===== config.mk =====
export PLATFORM = ihp-sg13g2
export DESIGN_NAME = radio_frame_sequencer
export DESIGN_NICKNAME = d
export VERILOG_FILES = /design/src/rtl/radio_frame_pkg.sv /design/src/rtl/radio_frame_sequencer_crc8_serial.sv /design/src/rtl/radio_frame_sequencer.sv
export SDC_FILE = /design/constraint.sdc
export NUM_CORES = 1
export LEC_CHECK = 0
export BUFFER_PORTS_ARGS = -buffer_cell sg13g2_buf_1
export CORE_ASPECT_RATIO = 1.25
export CORE_MARGIN = 20
export CORE_UTILIZATION = 45
export DETAILED_ROUTE_END_ITERATION = 6
export GPL_TIMING_DRIVEN = 0
export PLACE_DENSITY = 0.79
export SYNTH_ARGS = -nofsm -noshare
export SYNTH_HDL_FRONTEND = slang
export SYNTH_SLANG_ARGS = --single-unit
export TNS_END_PERCENT = 5

===== constraint.sdc =====
create_clock -name SYS_CLK -period 3 [get_ports SYS_CLK]
set_clock_uncertainty 0.1 [all_clocks]
set_input_delay 0.3 -clock SYS_CLK [delete_from_list [all_inputs] [get_ports SYS_CLK]]
set_output_delay 0.3 -clock SYS_CLK [all_outputs]
set_load 0.01 [all_outputs]

===== src/rtl/radio_frame_pkg.sv =====
// Shared types and constants for the radio serial-link frame sequencer.
// Holds the FSM state enum, word geometry, CRC-8 polynomial and a one-bit CRC step helper.
package radio_frame_pkg;

    typedef enum logic [2:0] {
        ST_IDLE,
        ST_HDR,
        ST_CNT,
        ST_DATA,
        ST_CRC
    } state_t;

    localparam int         WORD_BITS         = 8;
    localparam logic [7:0] CRC8_POLY         = 8'h07;
    localparam logic [7:0] DEFAULT_SYNC_WORD = 8'hA5;

    // MSB-first CRC-8 update for one transmitted bit.
    function automatic logic [7:0] crc8_step(input logic [7:0] crc, input logic din);
        logic fb;
        fb = crc[7] ^ din;
        return {crc[6:0], 1'b0} ^ (fb ? CRC8_POLY : 8'h00);
    endfunction

endpackage


===== src/rtl/radio_frame_sequencer_crc8_serial.sv =====
// Serial CRC-8 accumulator (poly 0x07, init 0, no reflection); one bit per valid cycle.
// Synchronous clear has priority over accumulation.
module crc8_serial
    import radio_frame_pkg::*;
(
    input  logic       clk,
    input  logic       clear,
    input  logic       valid,
    input  logic       data_bit,
    output logic [7:0] crc
);

    always_ff @(posedge clk) begin
        if (clear) begin
            crc <= '0;
        end else if (valid) begin
            crc <= crc8_step(crc, data_bit);
        end
    end

endmodule


===== src/rtl/radio_frame_sequencer.sv =====
// Frames sample words onto a single-wire LSB-first stream: sync word, frame count, data words.
// Optional CRC-8 trailer word when RADIO_FRAME_CRC_EN is defined.
module radio_frame_sequencer
    import radio_frame_pkg::*;
#(
    parameter int         FRAME_WORDS = 64,
    parameter logic [7:0] SYNC_WORD   = DEFAULT_SYNC_WORD
) (
    input  logic       SYS_CLK,
    input  logic       RST,
    input  logic       EN,
    input  logic [1:0] R0_I,
    input  logic [1:0] R0_Q,
    input  logic [1:0] R1_I,
    input  logic [1:0] R1_Q,
    output logic       DATA_OUT,
    output logic       SYNC,
    output logic       MISC,
    output logic [7:0] FRAME_CNT
);

    localparam int WCW = $clog2(FRAME_WORDS) + 1;

    state_t         state;
    state_t         state_next;
    logic [2:0]     bit_cnt;
    logic [WCW-1:0] word_cnt;
    logic [7:0]     shift;
    logic [7:0]     load_word;
    logic [7:0]     sample;
    logic           load;
    logic           frame_done;
    logic           last_bit;
    logic           last_data;

`ifdef RADIO_FRAME_CRC_EN
    logic [7:0] crc_q;
    logic [7:0] trailer;

    // Bits of the CNT and DATA words feed the CRC exactly as they leave the wire.
    crc8_serial u_crc (
        .clk      (SYS_CLK),
        .clear    (RST || (state == ST_HDR)),
        .valid    ((state == ST_CNT) || (state == ST_DATA)),
        .data_bit (shift[0]),
        .crc      (crc_q)
    );

    // The final data bit is folded in on the same edge that loads the trailer.
    assign trailer = crc8_step(crc_q, shift[0]);
`endif

    assign sample    = {R0_I, R0_Q, R1_I, R1_Q};
    assign last_bit  = (bit_cnt == 3'(WORD_BITS - 1));
    assign last_data = (word_cnt == WCW'(FRAME_WORDS - 1));

    always_comb begin
        state_next = state;
        load       = 1'b0;
        load_word  = '0;
        frame_done = 1'b0;
        case (state)
            ST_IDLE: begin
                if (EN) begin
                    state_next = ST_HDR;
                    load       = 1'b1;
                    load_word  = SYNC_WORD;
                end
            end
            ST_HDR: begin
                if (last_bit) begin
                    state_next = ST_CNT;
                    load       = 1'b1;
                    load_word  = FRAME_CNT;
                end
            end
            ST_CNT: begin
                if (last_bit) begin
                    state_next = ST_DATA;
                    load       = 1'b1;
                    load_word  = sample;
                end
            end
            ST_DATA: begin
                if (last_bit) begin
                    if (!last_data) begin
                        load      = 1'b1;
                        load_word = sample;
                    end else begin
`ifdef RADIO_FRAME_CRC_EN
                        state_next = ST_CRC;
                        load       = 1'b1;
                        load_word  = trailer;
`else
                        frame_done = 1'b1;
`endif
                    end
                end
            end
`ifdef RADIO_FRAME_CRC_EN
            ST_CRC: begin
                if (last_bit) begin
                    frame_done = 1'b1;
                end
            end
`endif
            default: state_next = ST_IDLE;
        endcase
        // Back-to-back frames: the next header starts on the very edge the frame ends.
        if (frame_done) begin
            if (EN) begin
                state_next = ST_HDR;
                load       = 1'b1;
                load_word  = SYNC_WORD;
            end else begin
                state_next = ST_IDLE;
            end
        end
    end

    always_ff @(posedge SYS_CLK) begin
        if (RST) begin
            state     <= ST_IDLE;
            bit_cnt   <= '0;
            word_cnt  <= '0;
            shift     <= '0;
            FRAME_CNT <= '0;
        end else begin
            state <= state_next;
            if (state_next == ST_IDLE) begin
                bit_cnt <= '0;
                shift   <= '0;
            end else begin
                bit_cnt <= load ? 3'd0 : bit_cnt + 3'd1;
                shift   <= load ? load_word : {1'b0, shift[7:1]};
            end
            if (state_next != ST_DATA) begin
                word_cnt <= '0;
            end else if (state == ST_DATA && last_bit) begin
                word_cnt <= word_cnt + WCW'(1);
            end
            if (frame_done) begin
                FRAME_CNT <= FRAME_CNT + 8'd1;
            end
        end
    end

    assign DATA_OUT = shift[0];
    assign SYNC     = (state == ST_HDR);
    assign MISC     = (state != ST_IDLE);

endmodule


==> impl_results.md, run 1 <==
* PnR Total Power at between 0.6 and 0.7 mW
* DP Area at between 0.002 and 0.003 sq mm
* Core Area at roughly 0.0053 sq mm
* Simple-Gate Fraction of Synth Area at 26.4%
* Longest Clk Path Bufs at 2
* Grt ovf at 0
* Setup ws final at between 1 and 1.5 ns
* Setup TNS Final at 0 ns
* Most instantiated cells after synthesis: dfrbpq_1 (28), nor2_1 (19), nand2_1 (14)
* Crit-path cells: nand4_1 -> nor4_2 -> nor3_1 -> a21oi_2 -> a21oi_1
* VDD IR-drop max at 1.81 mV
* Worst hold endpoint: shift[4]
* Placed cells at 196
* Initial Util at between 40% and 50%
* Hold depth at 2
* Max-slew headroom at a little over four fifths
* Number of remaining DRC errors at 0
* Final setup violation count at 0
* Routed Antenna Nets at 0
* Synth unique cells at 25
* Worst r2r path cells at 5
* Final core utilization at 56.1%
* NumNets Final at approximately 210
* RR Endpoint: shift[5]
* Layout area overhead at 17.5%
* Gr usage total at around 4.8%
* RSZ-0062 raised after global routing: no
* Start of the worst register-to-register path: state[0]
* Power per cell area at 226 mW/mm^2
* Synth Flop Type: dfrbpq_1
* Post-synthesis compound-gate area fraction at approximately 8.4%
* Clock sinks at 28
* Tapcells inserted at 0
* Worst slack, placed at ~1.4 ns
* CP Capture Type: flip-flop
* Vias in the first global route at roughly 1200
* WP data required at between 2 and 3 ns
* Post-Syn Area per Cell at about 17 sq um
* Worst path slowest cell: nor4_2
* Drt wl/cell at between 20 and 25 microns
* Largest net degree at the start of global routing at 9
* Max Cap Violations at 0
* Min Tclk post-route at 1.66 ns
* Slowest cell delay on critical path at around 0.40 ns
* IO Pins at 22
* Final-report max-slew violation count at 0
* Synth area leaders: dfrbpq_1 (54%), xor2_1 (6.3%), nor2_1 (5.5%)
* CTS buffer count at 5
* Clock transition at the registers of the reported paths at roughly 0.050 ns
* Root Buffer: buf_4
* CP startpoint kind: flip-flop
* Post-Syn Instances at ~150
* Register bit total from synthesis at 28
* DR pass1 iterations at 4
* Gp weighted congestion at slightly below 0.5
* Largest family of logic cells by synthesized area: simple AND/OR/NAND/NOR gates
* First-pass GRT wire length at slightly below 7 mm
* Full die area at approximately 0.013 sq mm
* DR iter-0 viols at about 140
* Max-fanout violation count at 0
* Hold Vio Cnt, Final at 0
* WL final at between 4 and 5 mm
* Hold Crit Start: shift[5]
* Initial antenna violation count at 0
* # fillers at 330
* Dominant cell type by area after synthesis: dfrbpq_1
* Via density at approximately 5.6
* Via count at between 1000 and 1500
* Row cnt at 21
* Die W at 107 microns
* DIE HEIGHT at 124 microns
* Netlist Area Pre-Place at about 0.0025 sq mm
* Period Utilization, post-route at a little under three fifths
* Max Freq at about 600 MHz
* Xor and xnor area share after synthesis at 9.19%
* Most frequent cell after synthesis: dfrbpq_1
* Synth top area share at 54.3%
* CTS tree: done
* Clock latency on the worst-skew pair at 0.19 ns
* Fin area at around 0.0030 sq mm
* CTS hold repair buffers at 0
* Crit path DAT at 1.63 ns
* Critical Path Fanout Max at 8
* Hold Path Class: flip-flop to flip-flop
* PortBufs at 21
* Dpl hpwl at 3.31 mm
* Status: completed
* Fin Hold WS at 0.186 ns
* CP Class: flip-flop to flip-flop
* Worst reg-to-reg setup slack at between 1 and 1.5 ns
* CP delay by family, top: simple AND/OR/NAND/NOR gates
* Multiplexer area fraction after synthesis at 0%
* Post-Layout Cell Count at around 200
* Post-CTS resize count at 0
* N_diodes at 0
* P_leak at between 100 and 150 nW
* Worst Tran Pin Value at about 0.39 ns
* Seq/Total Area, Yosys at a little over half
* H-tree Lvls at 2
* Fraction of layout cells with a size suffix above 1 at 3.48%
* Critical path buffers and inverters at 0
* Synth warn at 1
* Total setup buffers inserted after CTS at 0
## worst max-delay path by stage
stage	end	depth (start not counted)	from	slack, ns
2_1_floorplan	FRAME_CNT[6]	5	state[0]	1.70
3_3_place_gp	shift[5]	5	state[0]	1.39
3_5_place_dp	shift[5]	5	state[0]	1.38
4_1_cts	shift[5]	5	state[0]	1.36
5_1_grt	shift[5]	5	state[0]	1.20
6_report	shift[5]	5	state[0]	1.34
## report_power, final
part           internal, mW  switching [mW]  total (mW)
Sequential            0.509         0.00249       0.512
Clock                0.0616          0.0720       0.134
Combinational       0.00840          0.0163      0.0247
Total                 0.579          0.0908       0.670
## flip-flops by register name, summed over array words and instances, names as in the netlist
signal	cells
FRAME_CNT	8
shift	8
bit_cnt	3
state	2
word_cnt	7
## per-layer routing
layer	routed length [microns]	vias up	global-route usage, %
Metal1	-	617	-
Metal2	2300	491	12.3
Metal3	1840	18	7.22
Metal4	63	0	0
Metal5	0	-	0
## cell usage in the layout (no fill, tap or decap), drive strengths merged, types with 6 or more instances in the layout
master | synthesis | layout
buf | 2 | 31
dfrbpq | 28 | 28
tiehi | 1 | 28
nor2 | 19 | 19
nand2 | 14 | 14
xor2 | 11 | 11
nor3 | 10 | 10
a21oi | 9 | 9
nand4 | 6 | 6
## tightest hold or removal path: stages, from the launching register on
cell and delay [ns]:
dfrbpq_1 0.17, nand2_1 0.03, a21oi_1 0.05
## kinds of logic (layout without fill, tap and decap cells)
| kind of cell | count (synthesis) | count (layout) |
|---|---|---|
| simple gates | 75 | 75 |
| flops | 28 | 28 |
| xor+xnor | 16 | 16 |
| compound gates | 19 | 19 |
| other cells | 1 | 28 |
| buf+inv | 6 | 35 |
## layout make-up
type                    instances  area [sq um]  share of cell area, %
tie cells                      28           203                   6.84
clock buffers                   5          72.6                   2.44
plain buffers                   2          14.5                  0.489
inverters                       4          21.8                  0.733
multi-input cells             110          1110                   37.4
flip-flops and latches         28          1370                   46.2
repair buffers                 24           174                   5.86
Note: power is estimated with default switching activity, not from simulation.
==> inputs of run 2 (changes only) <==
ABC_AREA = 1   (was default)
PLACE_DENSITY = 0.78   (was 0.79)
clock period = 1.7 ns   (was 3 ns; I/O delays follow)
==> impl_results.md, run 2 <==
* Netlist Area Pre-Place at 0.00273 sq mm (+8.0%)
* DIE HEIGHT at 127 microns (+2.6%)
* Max-fanout violation count at 0 (unchanged)
* First-pass GRT wire length at 7.32 mm (+6.8%)
* Full die area at 0.0139 sq mm (+5.2%)
* Hold Crit Start: R0_I[0]
* Tapcells inserted at 0 (unchanged)
* Synth Flop Type: dfrbpq_1
* Most frequent cells in the layout: nand2_1 (36), dfrbpq_1 (28), tiehi (28), buf_1 (25), a21oi_1 (20)
* Placed cells at 233 (+19%)
* Row cnt at 22 (+4.8%)
* Critical Path Fanout Max at 8 (unchanged)
* DR iter-0 viols at 63 (-56%)
* Clock latency on the worst-skew pair at 0.20 ns (about the same)
* Hold depth at 4 (+2)
* Post-synthesis compound-gate area fraction at 7.98% (-0.41 points)
* Via count at 1276 (+13%)
* Drt wl/cell at 18.5 microns (-11%)
* Hold Path Class: input pin to flip-flop
* PortBufs at 20 (-4.8%)
* WL Metal3 at 1.84 mm (about the same)
* IO Pins at 22 (unchanged)
* Crit path DAT at 1.56 ns (-0.07 ns)
* Dpl hpwl at 3.46 mm (+4.6%)
* Start of the worst register-to-register path: bit_cnt[0]
* NumNets Final at 256 (+20%)
* Synth area leaders: dfrbpq_1 (50%), nand2_1 (9.6%), a21oi_1 (6.6%)
* Vias in the first global route at 1252 (+8.9%)
* Initial antenna violation count at 0 (unchanged)
* Gr usage total at 4.69% (-0.058 points)
* Worst Tran Pin Value at 0.267 ns (-0.126 ns)
* Number of remaining DRC errors at 0 (unchanged)
* Simple-Gate Fraction of Synth Area at 30.9% (+4.4 points)
* Final setup violation count at 0 (unchanged)
* Min Tclk post-route at 1.58 ns (-0.0762 ns)
* Synth top area share at 50.3% (-4.0 points)
* Metal4 WL at 84 microns (+33%)
* Largest net degree at the start of global routing at 9 (unchanged)
* Post-Syn Instances at 184 (+27%)
* P_leak at 167 nW (+14%)
* Root Buffer: buf_4
* Setup ws final at 0.119 ns (-1.22 ns)
* Hold Vio Cnt, Final at 0 (unchanged)
* Most instantiated cells after synthesis: nand2_1 (36), dfrbpq_1 (28), a21oi_1 (20)
* DR pass1 iterations at 4 (unchanged)
* Period Utilization, post-route at 93.0% (+38 points)
* Worst slack, placed at 0.0329 ns (-1.35 ns)
* Most common cell after layout, fill and taps aside: nand2_1
* CP Class: flip-flop to flip-flop
* Status: completed
* CP Capture Type: flip-flop
* Max-slew headroom at 89.4% (+5.0 points)
* Max Cap Violations at 0 (unchanged)
* Post-Layout Cell Count at 243 (+21%)
* Die W at 110 microns (+2.4%)
* Longest Clk Path Bufs at 2 (unchanged)
* Worst r2r path cells at 9 (+4)
* Routed Antenna Nets at 0 (unchanged)
* CTS tree: done
* Synth warn at 1 (unchanged)
* Biggest regs: FRAME_CNT x8, shift x8, word_cnt x7
* Core Area at 0.00575 sq mm (+8.5%)
* Xor and xnor area share after synthesis at 4.79% (-4.4 points)
* H-tree Lvls at 2 (unchanged)
* Multiplexer area fraction after synthesis at 0% (unchanged)
* Final-report max-slew violation count at 0 (unchanged)
* CP startpoint kind: flip-flop
* Clock transition at the registers of the reported paths at 0.05 ns (about the same)
* Seq/Total Area, Yosys at 50.3% (-4.0 points)
* Worst reg-to-reg setup slack at 0.12 ns (-1.22 ns)
* RR Endpoint: shift[3]
* Layout area overhead at 17.6% (about the same)
* Register bit total from synthesis at 28 (unchanged)
* Most frequent cell after synthesis: nand2_1
* Dominant cell type by area after synthesis: dfrbpq_1
* Initial Util at 47.5% (-0.25 points)
* Synth unique cells at 23 (-8.0%)
* Grt ovf at 0 (unchanged)
* Worst hold endpoint: shift[6]
* Fraction of layout cells with a size suffix above 1 at 8.23% (+4.7 points)
* Power per cell area at 374 mW/mm^2 (+66%)
* WP data required at 1.68 ns (-1.29 ns)
* Largest family of logic cells by synthesized area: simple AND/OR/NAND/NOR gates
* WL Metal2 at 2.58 mm (+12%)
* Gp weighted congestion at 0.477 (-2.7%)
* Via density at 5.25 (-6.3%)
* Post-Syn Area per Cell at 14.8 sq um (-15%)
* WL final at 4.51 mm (+7.0%)
* N_diodes at 0 (unchanged)
* Clock sinks at 28 (unchanged)
* Max Freq at 632 MHz (+4.8%)
* CTS buffer count at 5 (unchanged)
* VDD IR-drop max at 3.43 mV (+90%)
run 2: area by class of cell:
type | count | area (sq um)
Tie cell | 28 | 203
Sequential cell | 28 | 1370
Clock buffer | 5 | 72.6
Timing Repair Buffer | 27 | 207
Buffer | 2 | 32.7
Fill cell | 336 | 2540
Multi-Input combinational cell | 133 | 1190
Inverter | 20 | 127
run 2: where the power goes:
group	switching, mW	internal (mW)
combinational	0.0351	0.0181
sequential	0.00291	0.899
clock	0.135	0.109
run 2: worst max-delay path by stage:
stage	startpoint	to	slack (ns)	cells after the start
4_1_cts	bit_cnt[0]	shift[4]	0.008	9
3_5_place_dp	bit_cnt[0]	shift[4]	0.03	9
5_1_grt	bit_cnt[0]	shift[4]	-0.002	9
6_report	bit_cnt[0]	shift[3]	0.12	9
3_3_place_gp	bit_cnt[0]	shift[3]	0.30	8
2_1_floorplan	bit_cnt[0]	shift[0]	0.51	8
run 2: cells by family after synthesis:
kind of cell              after synthesis
and+or+nand+nor                       100
DFF                                    28
AOI/OAI and AO/OA                      24
buffers and inverters                  22
xor gates and xnor gates                9
other                                   1
run 2: repair_timing:
item / in CTS / in global routing
setup buffers: 0 / 4
gates resized for setup: 0 / 2
hold buffers: 1 / 0
setup endpoints to repair: 0 / 11
hold endpoints to repair: 1 / 0
run 2: per-stage QoR:
| stage | setup TNS, ns | area, sq um | total power [mW] | util [%] | hold WS [ns] |
|---|---|---|---|---|---|
| final | 0 | 3210 | 1.20 | 55.8 | 0.131 |
| after global routing | -0.00325 | 3210 | 1.24 | 55.8 | 0.127 |
| after CTS | 0 | 3170 | 1.20 | 55.2 | 0.123 |
| after detailed placement | 0 | 3080 | 0.966 | 53.7 | 0.181 |
| after global placement | 0 | 3070 | 0.965 | 53.4 | 0.180 |
| after floorplan | 0 | 2920 | 0.949 | - | 0.166 |
run 2: routing by layer:
layer | share of wire [%] | global-route usage, %
Metal4 | 1.9 | 0
Metal5 | 0 | 0
Metal3 | 41 | 6.58
Metal2 | 57 | 13.2
run 2: critical path, stage by stage (launching register included):
cell and delay [ns]:
dfrbpq_1 0.22, nand2_2 0.09, nor3_2 0.23, nand3_1 0.23
nand3_1 0.11, buf_8 0.09, buf_2 0.14, inv_8 0.04
nor2_2 0.14, a21oi_1 0.06
==> inputs of run 3 (changes only) <==
PLACE_DENSITY = 0.76   (was 0.78)
==> impl_results.md, run 3 (synthesis results as in run 2) <==
* NumNets Final at 254 (-0.78%)
* Worst reg-to-reg setup slack at 0.21 ns (+0.09 ns)
* Crit path DAT at 1.48 ns (-0.08 ns)
* Final setup violation count at 0 (unchanged)
* DR iter-0 viols at 46 (-27%)
* WL final at 4.51 mm (unchanged)
* Root Buffer: buf_4
* Max-slew headroom at 89.5% (+0.13 points)
* Post-Layout Cell Count at 241 (-0.82%)
* Fin area at 0.00319 sq mm (-0.57%)
* Tapcells inserted at 0 (unchanged)
* Max Freq at 663 MHz (+4.8%)
* Critical Path Fanout Max at 8 (unchanged)
* WP data required at 1.67 ns (about the same)
* Placed cells at 233 (unchanged)
* Core Area at 0.00575 sq mm (unchanged)
* CP Class: input pin to flip-flop
* Seq. cell area at 0.00137 sq mm (unchanged)
* First-pass GRT wire length at 7.40 mm (+1.1%)
* Most frequent cells in the layout: nand2_1 (36), dfrbpq_1 (28), tiehi (28), buf_1 (23), a21oi_1 (20)
* Hold Path Class: input pin to flip-flop
* Pint at 1.03 mW (about the same)
* Metal4 WL at 99 microns (+18%)
* Number of remaining DRC errors at 0 (unchanged)
* Row cnt at 22 (unchanged)
* N_diodes at 0 (unchanged)
* Clock transition at the registers of the reported paths at 0.05 ns (about the same)
* Via density at 5.20 (-0.99%)
* DP Area at 0.00308 sq mm (unchanged)
* Layout area overhead at 16.9%
* P_leak at 165 nW (-1.6%)
* Dpl hpwl at 3.58 mm (+3.6%)
* # fillers at 356 (+6.0%)
* Routed Antenna Nets at 0 (unchanged)
* Period Utilization, post-route at 88.8% (-4.2 points)
* WL Metal2 at 2.61 mm (+1.4%)
* CTS buffer count at 5 (unchanged)
* VDD IR-drop max at 3.77 mV (+9.9%)
* RSZ-0062 raised after global routing: no
* H-tree Lvls at 2 (unchanged)
* Vias in the first global route at 1251 (-0.080%)
* Biggest regs: FRAME_CNT x8, shift x8, word_cnt x7
* Final-report max-slew violation count at 0 (unchanged)
* PortBufs at 20 (unchanged)
* Die W at 110 microns (unchanged)
* Setup TNS Final at 0 ns (unchanged)
* Clock sinks at 28 (unchanged)
* CTS tree: done
* Most common cell after layout, fill and taps aside: nand2_1
* Fraction of layout cells with a size suffix above 1 at 7.88% (-0.35 points)
* Gr usage total at 4.81% (+0.11 points)
* Largest net degree at the start of global routing at 9 (unchanged)
* Status: completed
* Gp weighted congestion at 0.478 (about the same)
* Area of the multi-input gates at 0.00119 sq mm (-0.30%)
* IO Pins at 22 (unchanged)
* CP startpoint kind: input pin
* Clk pwr share at 20.0% (-0.3 points)
* Combinational Power Share at 4.5% (about the same)
* Clock latency on the worst-skew pair at 0.19 ns (about the same)
* Longest Clk Path Bufs at 2 (unchanged)
* Min Tclk post-route at 1.51 ns (-0.0722 ns)
* CP Capture Type: flip-flop
* Via count at 1253 (-1.8%)
* Initial Util at 47.5% (unchanged)
* Hold Vio Cnt, Final at 0 (unchanged)
* DIE HEIGHT at 127 microns (unchanged)
* WL Metal3 at 1.79 mm (-2.7%)
* Max-fanout violation count at 0 (unchanged)
* Grt ovf at 0 (unchanged)
* Max Cap Violations at 0 (unchanged)
* Initial antenna violation count at 0 (unchanged)
* Reg power frac at 75.6% (+0.4 points)
* Power per cell area at 374 mW/mm^2 (+0.13%)
* Switch Pwr at 0.167 mW (-3.1%)
* Worst Tran Pin Value at 0.263 ns (-0.00333 ns)
* Drt wl/cell at 18.7 microns (+0.83%)
* Sw Ratio at 14.0% (-0.39 points)
* DR pass1 iterations at 4 (unchanged)
* Full die area at 0.0139 sq mm (unchanged)
==> run 3: cell count changes in the layout (fill, tap and decap cells not counted), sizes merged <==
cell / before / now
buf: 33 / 31
==> run 3: power by group through the flow <==
stage,clock network (mW),registers (mW),logic (mW)
floorplan,0,0.915,0.0343
global placement,0,0.915,0.0500
detailed placement,0,0.915,0.0509
CTS,0.248,0.902,0.0526
global route,0.266,0.902,0.0613
finish,0.239,0.902,0.0532
==> run 3: final cells by class <==
| class | count | area share, % |
|---|---|---|
| Sequential cell | 28 | 43.0 |
| Tie cell | 28 | 6.37 |
| Multi-Input combinational cell | 133 | 37.3 |
| Buffer | 2 | 1.02 |
| Timing Repair Buffer | 25 | 6.03 |
| Clock buffer | 5 | 2.28 |
| Inverter | 20 | 3.98 |
==> run 3: repair_timing <==
item | in CTS | in global routing
hold endpoints to repair | 1 | 0
hold buffers | 1 | 0
setup buffers | 0 | 2
resized for setup | 0 | 1
setup endpoints to repair | 0 | 11
==> run 3: metal layers <==
layer	up-vias	part of all wire (%)	GRT usage [%]
Metal3	24	40	6.76
Metal2	522	58	13.4
Metal1	707	-	-
Metal4	0	2.2	0
Metal5	-	0	0
==> run 3: worst max-delay path: stages <==
cell	delay (ns)
dlygate4sd3_1	0.36
buf_2	0.08
buf_1	0.14
inv_1	0.12
nand3_1	0.14
buf_8	0.10
buf_2	0.14
nand2_1	0.06
nand2_1	0.09
nor2_1	0.07
==> run 3: path summary, 6_finish.rpt <==
| path | from | depth (start not counted) | endpoint |
|---|---|---|---|
| worst min-delay path | R0_I[0] | 4 | shift[6] |
| worst max register to register | word_cnt[0] | 9 | shift[5] |
| worst min register to register | shift[3] | 2 | shift[2] |
| worst max-delay path | RST | 10 | bit_cnt[0] |
==> run 3: stage by stage <==
stage	hold slack, ns	worst slack, ns	power [mW]	utilization, %
CTS	0.121	0.0126	1.20	55.2
global route	0.131	0.0654	1.23	55.5
detailed placement	0.187	0.0362	0.966	53.7
floorplan	0.166	0.505	0.949	-
global placement	0.179	0.291	0.965	53.4
finish	0.127	0.191	1.19	55.5
